[src/rtl/fifo_pkg.sv]
// Shared types and constants for the FIFO read packer.
// The lane helper is used to build partial-word byte enables.
package fifo_pkg;

   localparam int NBYTES_DEFAULT = 4;

   typedef enum logic [1:0] {
      COLLECT = 2'd0,
      DRAIN   = 2'd1,
      EMIT    = 2'd2
   } pack_state_t;

   // True when lane index `lane` lies below a fill count `cnt`.
   function automatic logic lane_filled(input logic [3:0] lane, input logic [3:0] cnt);
      return lane < cnt;
   endfunction

endpackage

[src/rtl/fifo_rd_packer_if.sv]
// Byte FIFO read side, flush handshake and packed-word stream of the packer.
// The master modport is the packer itself; the slave modport is its environment.
interface fifo_rd_packer_if
   import fifo_pkg::*;
#(
   parameter int NBYTES = NBYTES_DEFAULT
);
   logic                  fifo_empty;
   logic                  fifo_rd_en;
   logic [7:0]            fifo_data;
   logic                  flush;
   logic                  flush_done;
   logic                  word_valid;
   logic                  word_ready;
   logic [8*NBYTES-1:0]   word_data;
   logic [NBYTES-1:0]     word_be;

   modport master (
      input  fifo_empty, fifo_data, flush, word_ready,
      output fifo_rd_en, flush_done, word_valid, word_data, word_be
   );

   modport slave (
      output fifo_empty, fifo_data, flush, word_ready,
      input  fifo_rd_en, flush_done, word_valid, word_data, word_be
   );
endinterface

[src/rtl/pack_out_reg.sv]
// Output holding register for packed words with a valid/ready handshake.
// Contents stay frozen while a word is offered but not yet taken.
module pack_out_reg
   import fifo_pkg::*;
#(
   parameter int NBYTES = NBYTES_DEFAULT
)
(
   input  logic                clk,
   input  logic                rst,
   input  logic                load,
   input  logic [8*NBYTES-1:0] load_data,
   input  logic [NBYTES-1:0]   load_be,
   input  logic                word_ready,
   output logic                slot_free,
   output logic                word_valid,
   output logic [8*NBYTES-1:0] word_data,
   output logic [NBYTES-1:0]   word_be
);

   logic                valid_reg;
   logic [8*NBYTES-1:0] data_reg;
   logic [NBYTES-1:0]   be_reg;

   // The slot may be refilled on the same edge the current word is taken.
   assign slot_free = !valid_reg || word_ready;

   always_ff @(posedge clk or negedge rst) begin
      if (!rst) begin
         valid_reg <= 1'b0;
         data_reg  <= '0;
         be_reg    <= '0;
      end else if (load) begin
         valid_reg <= 1'b1;
         data_reg  <= load_data;
         be_reg    <= load_be;
      end else if (word_ready) begin
         valid_reg <= 1'b0;
      end
   end

   assign word_valid = valid_reg;
   assign word_data  = data_reg;
   assign word_be    = be_reg;

endmodule

[src/rtl/fifo_rd_packer.sv]
// Drains a byte FIFO with one-cycle read latency and packs bytes into NBYTES-wide
// words, first byte in lane 0; a flush pushes out any partial word.
module fifo_rd_packer
   import fifo_pkg::*;
#(
   parameter int NBYTES = NBYTES_DEFAULT
)
(
   input  logic             clk,
   input  logic             rst,
   fifo_rd_packer_if.master bus
);

   localparam int         W        = 8 * NBYTES;
   localparam logic [3:0] FULL_CNT = 4'(NBYTES);

   pack_state_t       state_reg;
   pack_state_t       state_next;
   logic [3:0]        byte_cnt_reg;
   logic [3:0]        byte_cnt_next;
   logic [3:0]        cnt_after;
   logic              inflight_reg;
   logic [W-1:0]      asm_reg;
   logic [W-1:0]      asm_next;
   logic [W-1:0]      asm_merged;
   logic [NBYTES-1:0] part_be;
   logic [NBYTES-1:0] load_be;
   logic              rd_en;
   logic              word_full;
   logic              slot_free;
   logic              load;
   logic              emit_partial;
   logic              flush_done;

   // Fill level counting the byte arriving this cycle; a full level with no
   // byte in flight means a completed word is parked waiting for the slot.
   assign cnt_after = byte_cnt_reg + {3'b000, inflight_reg};
   assign word_full = (cnt_after == FULL_CNT);

   generate
      for (genvar gi = 0; gi < NBYTES; gi++) begin : g_lane
         assign asm_merged[gi*8 +: 8] = (inflight_reg && byte_cnt_reg == 4'(gi))
                                        ? bus.fifo_data : asm_reg[gi*8 +: 8];
         assign part_be[gi] = lane_filled(4'(gi), byte_cnt_reg);
      end
   endgenerate

   // Counting the in-flight byte stops the read stream exactly at a word boundary.
   assign rd_en = rst && !bus.fifo_empty && (state_reg == COLLECT) && !bus.flush
                  && (cnt_after < FULL_CNT);

   always_ff @(posedge clk or negedge rst) begin
      if (!rst) begin
         state_reg <= COLLECT;
      end else begin
         state_reg <= state_next;
      end
   end

   always_comb begin
      state_next = state_reg;
      case (state_reg)
         COLLECT: if (bus.flush) state_next = DRAIN;
         DRAIN:   if (!inflight_reg) state_next = EMIT;
         EMIT:    if (byte_cnt_reg == 4'd0 || slot_free) state_next = COLLECT;
         default: state_next = COLLECT;
      endcase
   end

   always_comb begin
      flush_done   = 1'b0;
      emit_partial = 1'b0;
      if (state_reg == EMIT) begin
         if (byte_cnt_reg == 4'd0) begin
            flush_done = 1'b1;
         end else if (slot_free) begin
            flush_done   = 1'b1;
            emit_partial = 1'b1;
         end
      end
   end

   // A full word also covers a flush that finds all lanes already written.
   assign load    = slot_free && (word_full || emit_partial);
   assign load_be = word_full ? {NBYTES{1'b1}} : part_be;

   assign byte_cnt_next = load ? 4'd0 : cnt_after;
   assign asm_next      = load ? '0 : asm_merged;

   always_ff @(posedge clk or negedge rst) begin
      if (!rst) begin
         byte_cnt_reg <= 4'd0;
         inflight_reg <= 1'b0;
         asm_reg      <= '0;
      end else begin
         byte_cnt_reg <= byte_cnt_next;
         inflight_reg <= rd_en;
         asm_reg      <= asm_next;
      end
   end

   pack_out_reg #(
      .NBYTES (NBYTES)
   ) u_out (
      .clk        (clk),
      .rst        (rst),
      .load       (load),
      .load_data  (asm_merged),
      .load_be    (load_be),
      .word_ready (bus.word_ready),
      .slot_free  (slot_free),
      .word_valid (bus.word_valid),
      .word_data  (bus.word_data),
      .word_be    (bus.word_be)
   );

   assign bus.fifo_rd_en = rd_en;
   assign bus.flush_done = flush_done;

endmodule
[src/flat_wrapper.sv]
// flat-port wrapper written by rule: the top's interface ports become plain ports
module fifo_rd_packer_flat import fifo_pkg::*;
#(
   parameter int NBYTES = NBYTES_DEFAULT
)
  (clk, rst, bus_fifo_empty, bus_fifo_data, bus_flush, bus_word_ready, bus_fifo_rd_en, bus_flush_done, bus_word_valid, bus_word_data, bus_word_be);
  fifo_rd_packer_if #(.NBYTES(NBYTES)) bus_i ();
  input  logic clk;
  input  logic rst;
  input wire logic [$bits(bus_i.fifo_empty)-1:0] bus_fifo_empty;
  input wire logic [$bits(bus_i.fifo_data)-1:0] bus_fifo_data;
  input wire logic [$bits(bus_i.flush)-1:0] bus_flush;
  input wire logic [$bits(bus_i.word_ready)-1:0] bus_word_ready;
  output wire logic [$bits(bus_i.fifo_rd_en)-1:0] bus_fifo_rd_en;
  output wire logic [$bits(bus_i.flush_done)-1:0] bus_flush_done;
  output wire logic [$bits(bus_i.word_valid)-1:0] bus_word_valid;
  output wire logic [$bits(bus_i.word_data)-1:0] bus_word_data;
  output wire logic [$bits(bus_i.word_be)-1:0] bus_word_be;
  assign bus_i.fifo_empty = bus_fifo_empty;
  assign bus_i.fifo_data = bus_fifo_data;
  assign bus_i.flush = bus_flush;
  assign bus_i.word_ready = bus_word_ready;
  assign bus_fifo_rd_en = bus_i.fifo_rd_en;
  assign bus_flush_done = bus_i.flush_done;
  assign bus_word_valid = bus_i.word_valid;
  assign bus_word_data = bus_i.word_data;
  assign bus_word_be = bus_i.word_be;
  fifo_rd_packer #(.NBYTES(NBYTES)) u_core (.clk(clk), .rst(rst), .bus(bus_i));
endmodule
[config.mk]
export PLATFORM = asap7
export DESIGN_NAME = fifo_rd_packer_flat
export DESIGN_NICKNAME = d
export VERILOG_FILES = /design/src/rtl/fifo_pkg.sv /design/src/rtl/fifo_rd_packer_if.sv /design/src/rtl/pack_out_reg.sv /design/src/rtl/fifo_rd_packer.sv /design/src/flat_wrapper.sv
export SDC_FILE = /design/constraint.sdc
export NUM_CORES = 1
export LEC_CHECK = 0
export ABC_AREA = 1
export BUFFER_PORTS_ARGS = -buffer_cell BUFx2_ASAP7_75t_R
export CAP_MARGIN = 20
export CORE_ASPECT_RATIO = 1.1
export CORE_UTILIZATION = 26
export CORNER = WC
export DETAILED_ROUTE_END_ITERATION = 6
export GPL_TIMING_DRIVEN = 0
export PLACE_DENSITY = 0.41
export SETUP_SLACK_MARGIN = 5.0
export SYNTH_ARGS = -nofsm -noshare
export SYNTH_HDL_FRONTEND = slang
export SYNTH_SLANG_ARGS = --single-unit
[constraint.sdc]
# times in ps, capacitances in fF
create_clock -name clk -period 600 [get_ports clk]
set_input_delay 120 -clock clk [delete_from_list [all_inputs] [get_ports clk]]
set_output_delay 120 -clock clk [all_outputs]
set_load 3 [all_outputs]
==> results of run 1 <==
timing repair:
item / in CTS / in global routing
endpoints found under the setup margin: 0 / 1
setup buffers: 0 / 0
hold buffers: 0 / 0
gates resized for setup: 0 / 0
worst max-delay path, cell delays in order (launching register included):
cell and delay (ps):
DFFASRHQNx1 133, INVx1 53, NOR2x2 43, NAND2x1 43
AOI21x1 21, BUFx2 46
area by class of cell:
| type | count | area (µm²) |
|---|---|---|
| fill | 1057 | 146 |
| sequential | 76 | 28.8 |
| multi-input combinational | 207 | 23.6 |
| timing repair buffer | 53 | 4.39 |
| tap | 114 | 3.32 |
| tie | 76 | 3.32 |
| inverter | 49 | 2.16 |
| buffer | 22 | 2.10 |
| clock buffer | 14 | 1.75 |
| clock inverter | 2 | 0.160 |
layer usage:
layer	vias up	track usage, %
M1	1317	-
M7	-	0
M4	38	1.92
M3	145	10.3
M5	0	1.73
M6	0	0
M2	2075	13.2
placed cells by master (no fill, tap or decap):
master,netlist,final
BUFx2,11,61
OAI21x1,80,80
INVx1,48,48
INVx3,0,1
BUFx6f,5,5
BUFx4,0,10
NAND2x1,23,23
NOR3x2,1,1
OA21x2,9,9
BUFx10,0,2
NOR2x1,24,24
NAND2x2,1,1
AND3x1,1,1
BUFx8,0,2
DFFASRHQNx1,76,76
OA211x2,1,1
INVx4,0,1
NOR2x2,33,33
BUFx3,6,6
OR4x1,1,1
BUFx16f,0,2
AO32x1,1,1
INVx2,1,1
BUFx4f,1,1
NOR3x1,1,1
OR3x1,1,1
AND2x2,5,5
AO21x1,8,8
XOR2x2,5,5
TIEHIx1,1,76
AOI21x1,12,12
per-stage QoR:
step / instance area (µm²) / util [%]
after detailed placement: 67.8 / 31.4
after global routing: 69.6 / 32.2
final: 69.6 / 32.2
after CTS: 69.7 / 32.3
after global placement: 67.1 / 31.1
after floorplan: 60.1 / -
final timing paths:
check / startpoint / end / slack (ps)
worst min register to register: u_core.u_out.word_be[0] / u_core.u_out.word_be[0] / 81
worst max register to register: u_core.byte_cnt_reg[1] / u_core.u_out.word_data[6] / 97
max in group asynchronous: rst / u_core.inflight_reg / 438
worst min-delay path: rst / u_core.u_out.word_data[14] / 27
min in group clk: bus_fifo_empty / u_core.inflight_reg / 68
worst max-delay path: u_core.byte_cnt_reg[1] / bus_flush_done / 46
cells by family after synthesis:
group,Yosys count,synth area share [%]
AND/OR/NAND/NOR,91,18.0
XOR/XNOR,5,1.41
AO/OA/AOI/OAI,111,22.2
buffers and inverters,72,7.62
flip-flops,76,50.7
other,1,0.0770
power breakdown:
group          internal (W)  switching [W]
combinational      0.000104       0.000178
clock             0.0000432      0.0000421
sequential         0.000159      0.0000152
==> flow_metrics.tcl, run 1 <==
set metrics [dict create \
    status "complete, no violations" \
    grt_pass1_wl_um 1890 \
    path_max_fanout 5 \
    synth_seq_cells 76 \
    cts.sinks 76 \
    synth.most_common_cell "OAI21x1" \
    drtPass1Iterations 3 \
    start_kind "flop" \
    clockBufferDepth 2 \
    synth_top_area_share_pct 50.7 \
    leakagePower_nw 709 \
    cts.clk_slew.worst_paths_ps 38 \
    grt_overflow 0 \
    die-area_um2 282 \
    slew_headroom_pct 46.0 \
    power_density_nw_per_um2 7780 \
    post-place-ws_ps 91.8 \
    hold-worst-slack_ps 27.0 \
    die_h_um 17.5 \
    irDropWorstVdd_mv 1.66 \
    cp.arrival_ps 434 \
    fin_crit_ps 554 \
    wl_m4_um 83 \
    final.setup.tns_ps 0 \
    slew_viol_final 0 \
    avgViaCountPerCell 5.83 \
    fin_crit_sh_pct 92.3 \
    grt_usage_pct 5.52 \
    m2_length_um 527 \
    maxCapViolations 0 \
    clk_latency_ps 93 \
    io_pins 52 \
    layout-drive-gt1-share_pct 29.5 \
    die_w_um 16.1 \
    drc 0 \
    rr_worst_depth 8 \
    seq_area_frac_synth_pct 50.7 \
    numCtsBuffers 9 \
    fmax_ghz 1.81 \
    initial_core_util_pct 26.3 \
    setup_viol 0 \
    hpwlAfterDp_um 874 \
    antenna_left 0 \
    yosysWarnings 1 \
    cp.required_ps 480 \
    cts_root_buf "BUFx4" \
    syn_to_final_growth_pct 22.6 \
    rsz0062_at_grt "false" \
    syn_area_um2 56.8 \
    top_layer_used "M5" \
    hold_path_class "input port to asynchronous set/reset pin" \
    core-area_um2 216 \
    ys_top_cells_by_count "OAI21x1 (80), DFFASRHQNx1 (76), INVx1 (48)" \
    n_antenna_cell 0 \
    nets 507 \
    drt_wl_total_um 1210 \
    num_vias 3575 \
    synth_top_area_cell "DFFASRHQNx1" \
    gp_routability_congestion 0.531 \
    cts_tree "done" \
    syn-mean-instance-area_um2 0.160 \
    worstSetupEndpointType "output port" \
    power_w 0.000542 \
    grt_max_degree 37 \
    rows 57 \
    synth_ff_type "DFFASRHQNx1" \
    netlist-cell-type-count 25 \
    synthCells 356 \
    worst_pin_slew_ps 173 \
    finClkSkew_ps 5.19 \
    grt_pass1_vias 3336 \
    async_flop_share_pct 100 \
    synth_area_leaders "DFFASRHQNx1 (51%), OAI21x1 (16%), NOR2x2 (8.5%), INVx1 (3.7%), NOR2x1 (3.7%)" \
    drt-initial-drc-count 67 \
    htree_levels 3 \
    hold_violations 0 \
    place_inst 598 \
    final_cells 613 \
    io_buffer_count 51 \
    layout_setup_ws_ps 46.2 \
    critPathKind "flop to output port" \
    post_drt_wl_per_cell_um 1.98 \
    wl_m3_um 570 \
]
Power figures use the tool's default switching activity.
==> run 2: changes to the inputs <==
==> constraint.sdc (replaced) <==
# times in ps, capacitances in fF
create_clock -name clk -period 640 [get_ports clk]
set_input_delay 128 -clock clk [delete_from_list [all_inputs] [get_ports clk]]
set_output_delay 128 -clock clk [all_outputs]
set_load 3 [all_outputs]
==> run 2 against run 1 <==
Combinational power down 6%. Routed wire length up 0.16%. First-iteration DRC count up 3.0%. Worst setup slack better by 22 ps. Final area up 0.10%.
==> flow_metrics.tcl, run 2 (synthesis results as in run 1) <==
set metrics [dict create \
    antenna_left 0 \
    clk_latency_ps 93 \
    avgViaCountPerCell 5.81 \
    layout_setup_ws_ps 68.2 \
    cts.sinks 76 \
    die_w_um 16.1 \
    seq_area_um2 28.8 \
    cp_top_family "buffers and inverters" \
    die_h_um 17.5 \
    nets 508 \
    grt_usage_pct 5.52 \
    path_max_fanout 10 \
    hold_path_class "input port to asynchronous set/reset pin" \
    initial_core_util_pct 26.3 \
    fmax_ghz 1.75 \
    slew_viol_final 0 \
    fin_area_um2 69.7 \
    io_pins 52 \
    post-place-ws_ps 116 \
    io_buffer_count 51 \
    finClkSkew_ps 5.13 \
    drc 0 \
    setup_viol 0 \
    hpwlAfterDp_um 874 \
    start_kind "flop" \
    postCtsHoldBufs 0 \
    post_drt_wl_per_cell_um 1.98 \
    slew_headroom_pct 54.3 \
    num_vias 3567 \
    place_area_um2 67.8 \
    cts_tree "done" \
    critPathKind "flop to output port" \
    n_antenna_cell 0 \
    cp.arrival_ps 444 \
    cp.buffers_inverters 3 \
    worstSetupEndpointType "output port" \
    final_cells 614 \
    grt_overflow 0 \
    rsz0062_at_grt "false" \
    cts.clk_slew.worst_paths_ps 38 \
    drt-initial-drc-count 69 \
    drtPass1Iterations 3 \
    slowest_stage "DFFASRHQNx1" \
    critical-path-max-stage-delay_ps 104 \
    cts_setup_buffers 0 \
    grt_pass1_vias 3336 \
    grt_pass1_wl_um 1890 \
    hold_violations 0 \
    maxCapViolations 0 \
    worstPathCellList "NOR2x1 > BUFx2 > BUFx2 > AOI21x1 > BUFx2" \
    htree_levels 3 \
    clockBufferDepth 2 \
    final_common_cell "OAI21x1" \
    syn_to_final_growth_pct 22.7 \
    die-area_um2 282 \
    fillers 1056 \
    cts-resized-gates 0 \
    power_density_nw_per_um2 7290 \
    multiInputGateArea_um2 23.6 \
    leakagePower_nw 711 \
    final_cell_mix "OAI21x1 (80), DFFASRHQNx1 (76), TIEHIx1 (76)" \
    cp.required_ps 512 \
    critPathMostFrequentCell "BUFx2" \
    irDropWorstVdd_mv 1.55 \
    grt_max_degree 37 \
    gp_routability_congestion 0.531 \
    core-area_um2 216 \
    place_inst 598 \
    layout-drive-gt1-share_pct 29.6 \
    cts_root_buf "BUFx4" \
    fin_crit_sh_pct 89.3 \
    rows 57 \
    fin_crit_ps 572 \
    numCtsBuffers 9 \
    drt_wl_total_um 1220 \
    status "complete, no violations" \
    worst_pin_slew_ps 146 \
]
## run 2: cell type report
class                      instances  share of cell area [%]
multi-input combinational        207                    33.9
timing repair buffer              53                    6.30
buffer                            23                    3.12
tie                               76                    4.77
inverter                          49                    3.10
clock buffer                      14                    2.51
sequential                        76                    41.3
clock inverter                     2                   0.230
tap                              114                    4.77
## run 2: per-layer routing
metal,up-vias,share of wire (%),wire (µm),GRT usage [%]
M1,1319,-,-,-
M2,2058,43,526,13.2
M3,152,47,571,10.3
M4,38,7.0,85,1.92
M5,0,2.6,31,1.73
M6,0,0,0,0
M7,-,0,0,0
## run 2: per-stage QoR
stage	TNS, ps	hold WS [ps]	total power, W	util, %
2_1_floorplan	0	78.2	0.000383	-
3_3_place_gp	-63.5	81.5	0.000433	31.1
3_5_place_dp	0	81.8	0.000436	31.4
4_1_cts	0	32.0	0.000515	32.3
5_1_grt	0	26.5	0.000532	32.3
6_report	0	35.2	0.000508	32.3
## run 2: final timing paths
check | startpoint | to | slack (ps) | cells past startpoint
setup reg to reg | u_core.byte_cnt_reg[1] | u_core.u_out.word_data[6] | 137 | 8
hold / removal | rst | u_core.u_out.word_data[14] | 35 | 1
hold reg to reg | u_core.u_out.word_be[0] | u_core.u_out.word_be[0] | 81 | 1
min in group clk | bus_fifo_empty | u_core.inflight_reg | 76 | 3
setup / recovery | u_core.u_out.word_valid | bus_flush_done | 68 | 5
max in group asynchronous | rst | u_core.inflight_reg | 470 | 3
## run 2: power breakdown
group | internal [W] | total (W) | leakage (nW) | switching (W)
registers | 0.000149 | 0.000163 | 152 | 0.0000143
logic | 0.0000976 | 0.000265 | 525 | 0.000167
clock network | 0.0000405 | 0.0000800 | 33.4 | 0.0000395
==> run 3: changes to the inputs <==
--- a/config.mk
+++ b/config.mk
@@ -6,14 +6,14 @@
 export NUM_CORES = 1
 export LEC_CHECK = 0
 export ABC_AREA = 1
-export BUFFER_PORTS_ARGS = -buffer_cell BUFx2_ASAP7_75t_R
 export CAP_MARGIN = 20
 export CORE_ASPECT_RATIO = 1.1
-export CORE_UTILIZATION = 26
+export CORE_UTILIZATION = 38
 export CORNER = WC
 export DETAILED_ROUTE_END_ITERATION = 6
+export DONT_BUFFER_PORTS = 1
 export GPL_TIMING_DRIVEN = 0
-export PLACE_DENSITY = 0.41
+export PLACE_DENSITY = 0.52
 export SETUP_SLACK_MARGIN = 5.0
 export SYNTH_ARGS = -nofsm -noshare
 export SYNTH_HDL_FRONTEND = slang
==> run 3 against run 2 <==
Clock skew increased by 0.82 ps. Flip-flop and latch count unchanged. Clock power increased by 4.0%. Sequential share of layout area increased by 3.0 points. First-iteration DRC count increased by 13%. Utilization increased by 12 points. Critical path depth decreased by 1. Critical path type unchanged. Largest cell class unchanged.
==> flow_metrics.tcl, run 3 (synthesis results as in run 1) <==
set metrics [dict create \
    rows 47 \
    n_antenna_cell 0 \
    nets 456 \
    place_inst 525 \
    final_common_cell "OAI21x1" \
    cts_root_buf "BUFx4" \
    setup_viol 0 \
    cts.clk_slew.worst_paths_ps 35 \
    initial_core_util_pct 38.6 \
    syn_to_final_growth_pct 14.5 \
    post-place-ws_ps 140 \
    fin_crit_sh_pct 86.1 \
    final.setup.tns_ps 0 \
    avgViaCountPerCell 6.04 \
    cts_setup_buffers 0 \
    fmax_ghz 1.81 \
    rsz0062_at_grt "false" \
    post_drt_wl_per_cell_um 1.97 \
    clk_latency_ps 92 \
    numCtsBuffers 9 \
    slew_viol_final 0 \
    drt-initial-drc-count 78 \
    cp.required_ps 512 \
    wl_m4_um 78 \
    worst_pin_slew_ps 206 \
    gp_routability_congestion 0.527 \
    io_buffer_count 0 \
    grt_usage_pct 6.91 \
    layout-drive-gt1-share_pct 21.4 \
    power_w 0.000486 \
    power_density_nw_per_um2 7470 \
    wl_m3_um 515 \
    slew_headroom_pct 35.6 \
    htree_levels 3 \
    m2_length_um 429 \
    clockBufferDepth 2 \
    final_cell_mix "OAI21x1 (80), DFFASRHQNx1 (76), TIEHIx1 (76)" \
    start_kind "flop" \
    final_cells 542 \
    leakagePower_nw 626 \
    hpwlAfterDp_um 760 \
    worstSetupEndpointType "output port" \
    antenna_left 0 \
    io_pins 52 \
    num_vias 3272 \
    die_h_um 14.8 \
    cts.sinks 76 \
    drtPass1Iterations 2 \
    drt_wl_total_um 1070 \
    irDropWorstVdd_mv 1.57 \
    cts_tree "done" \
    drc 0 \
    hold-worst-slack_ps 43.4 \
    grt_max_degree 77 \
    grt_overflow 0 \
    layout_setup_ws_ps 89.0 \
    die_w_um 13.7 \
    path_max_fanout 10 \
    postCtsHoldBufs 1 \
    core-area_um2 147 \
    fin_crit_ps 551 \
    hold_path_class "input port to asynchronous set/reset pin" \
    grt_pass1_wl_um 1690 \
    cp.arrival_ps 423 \
    critPathKind "flop to output port" \
    grt_pass1_vias 3039 \
    status "complete, no violations" \
    maxCapViolations 0 \
    die-area_um2 202 \
    finClkSkew_ps 5.95 \
    hold_violations 0 \
]
-- run 3: layer usage --
layer	GRT usage (%)	vias up	share of wire [%]
M7	0	-	0
M5	2.74	0	4.3
M1	-	1215	-
M6	0	0	0
M3	13.1	128	48
M2	15.8	1889	40
M4	2.45	40	7.3
-- run 3: final timing paths --
check	to	slack, ps	depth (start not counted)	from
hold / removal	u_core.u_out.word_data[29]	43	1	rst
setup reg to reg	u_core.u_out.word_data[3]	137	8	u_core.byte_cnt_reg[1]
max in group asynchronous	u_core.u_out.word_data[31]	519	1	rst
setup / recovery	bus_flush_done	89	4	u_core.u_out.word_valid
hold reg to reg	u_core.u_out.word_be[0]	81	1	u_core.u_out.word_be[0]
min in group clk	u_core.u_out.word_data[0]	45	2	bus_fifo_data[0]
-- run 3: worst max-delay path, cell delays in order, from the launching register on --
cell and delay (ps):
DFFASRHQNx1 105, NOR2x1 27, BUFx2 62, BUFx2 83, AOI21x1 50
-- run 3: power breakdown --
part | internal (W) | leakage (nW) | total, W | switching [W]
registers | 0.000149 | 152 | 0.000163 | 0.0000145
logic | 0.0000803 | 438 | 0.000240 | 0.000159
clock network | 0.0000452 | 36.9 | 0.0000832 | 0.0000379
total | 0.000274 | 626 | 0.000486 | 0.000211
-- run 3: final cells by class --
type	count	area, µm²
Multi-Input combinational cell	207	23.6
Tie cell	76	3.32
Clock buffer	15	1.95
Sequential cell	76	28.8
Clock inverter	1	0.102
Tap cell	94	2.74
Fill cell	757	82.3
Timing Repair Buffer	1	0.175
Buffer	23	2.17
Inverter	49	2.16
-- run 3: stage by stage --
stage | cell area, µm² | utilization (%)
2_1_floorplan | 60.1 | -
3_3_place_gp | 62.8 | 42.6
3_5_place_dp | 62.8 | 42.6
4_1_cts | 65.1 | 44.2
5_1_grt | 65.1 | 44.2
6_report | 65.1 | 44.2
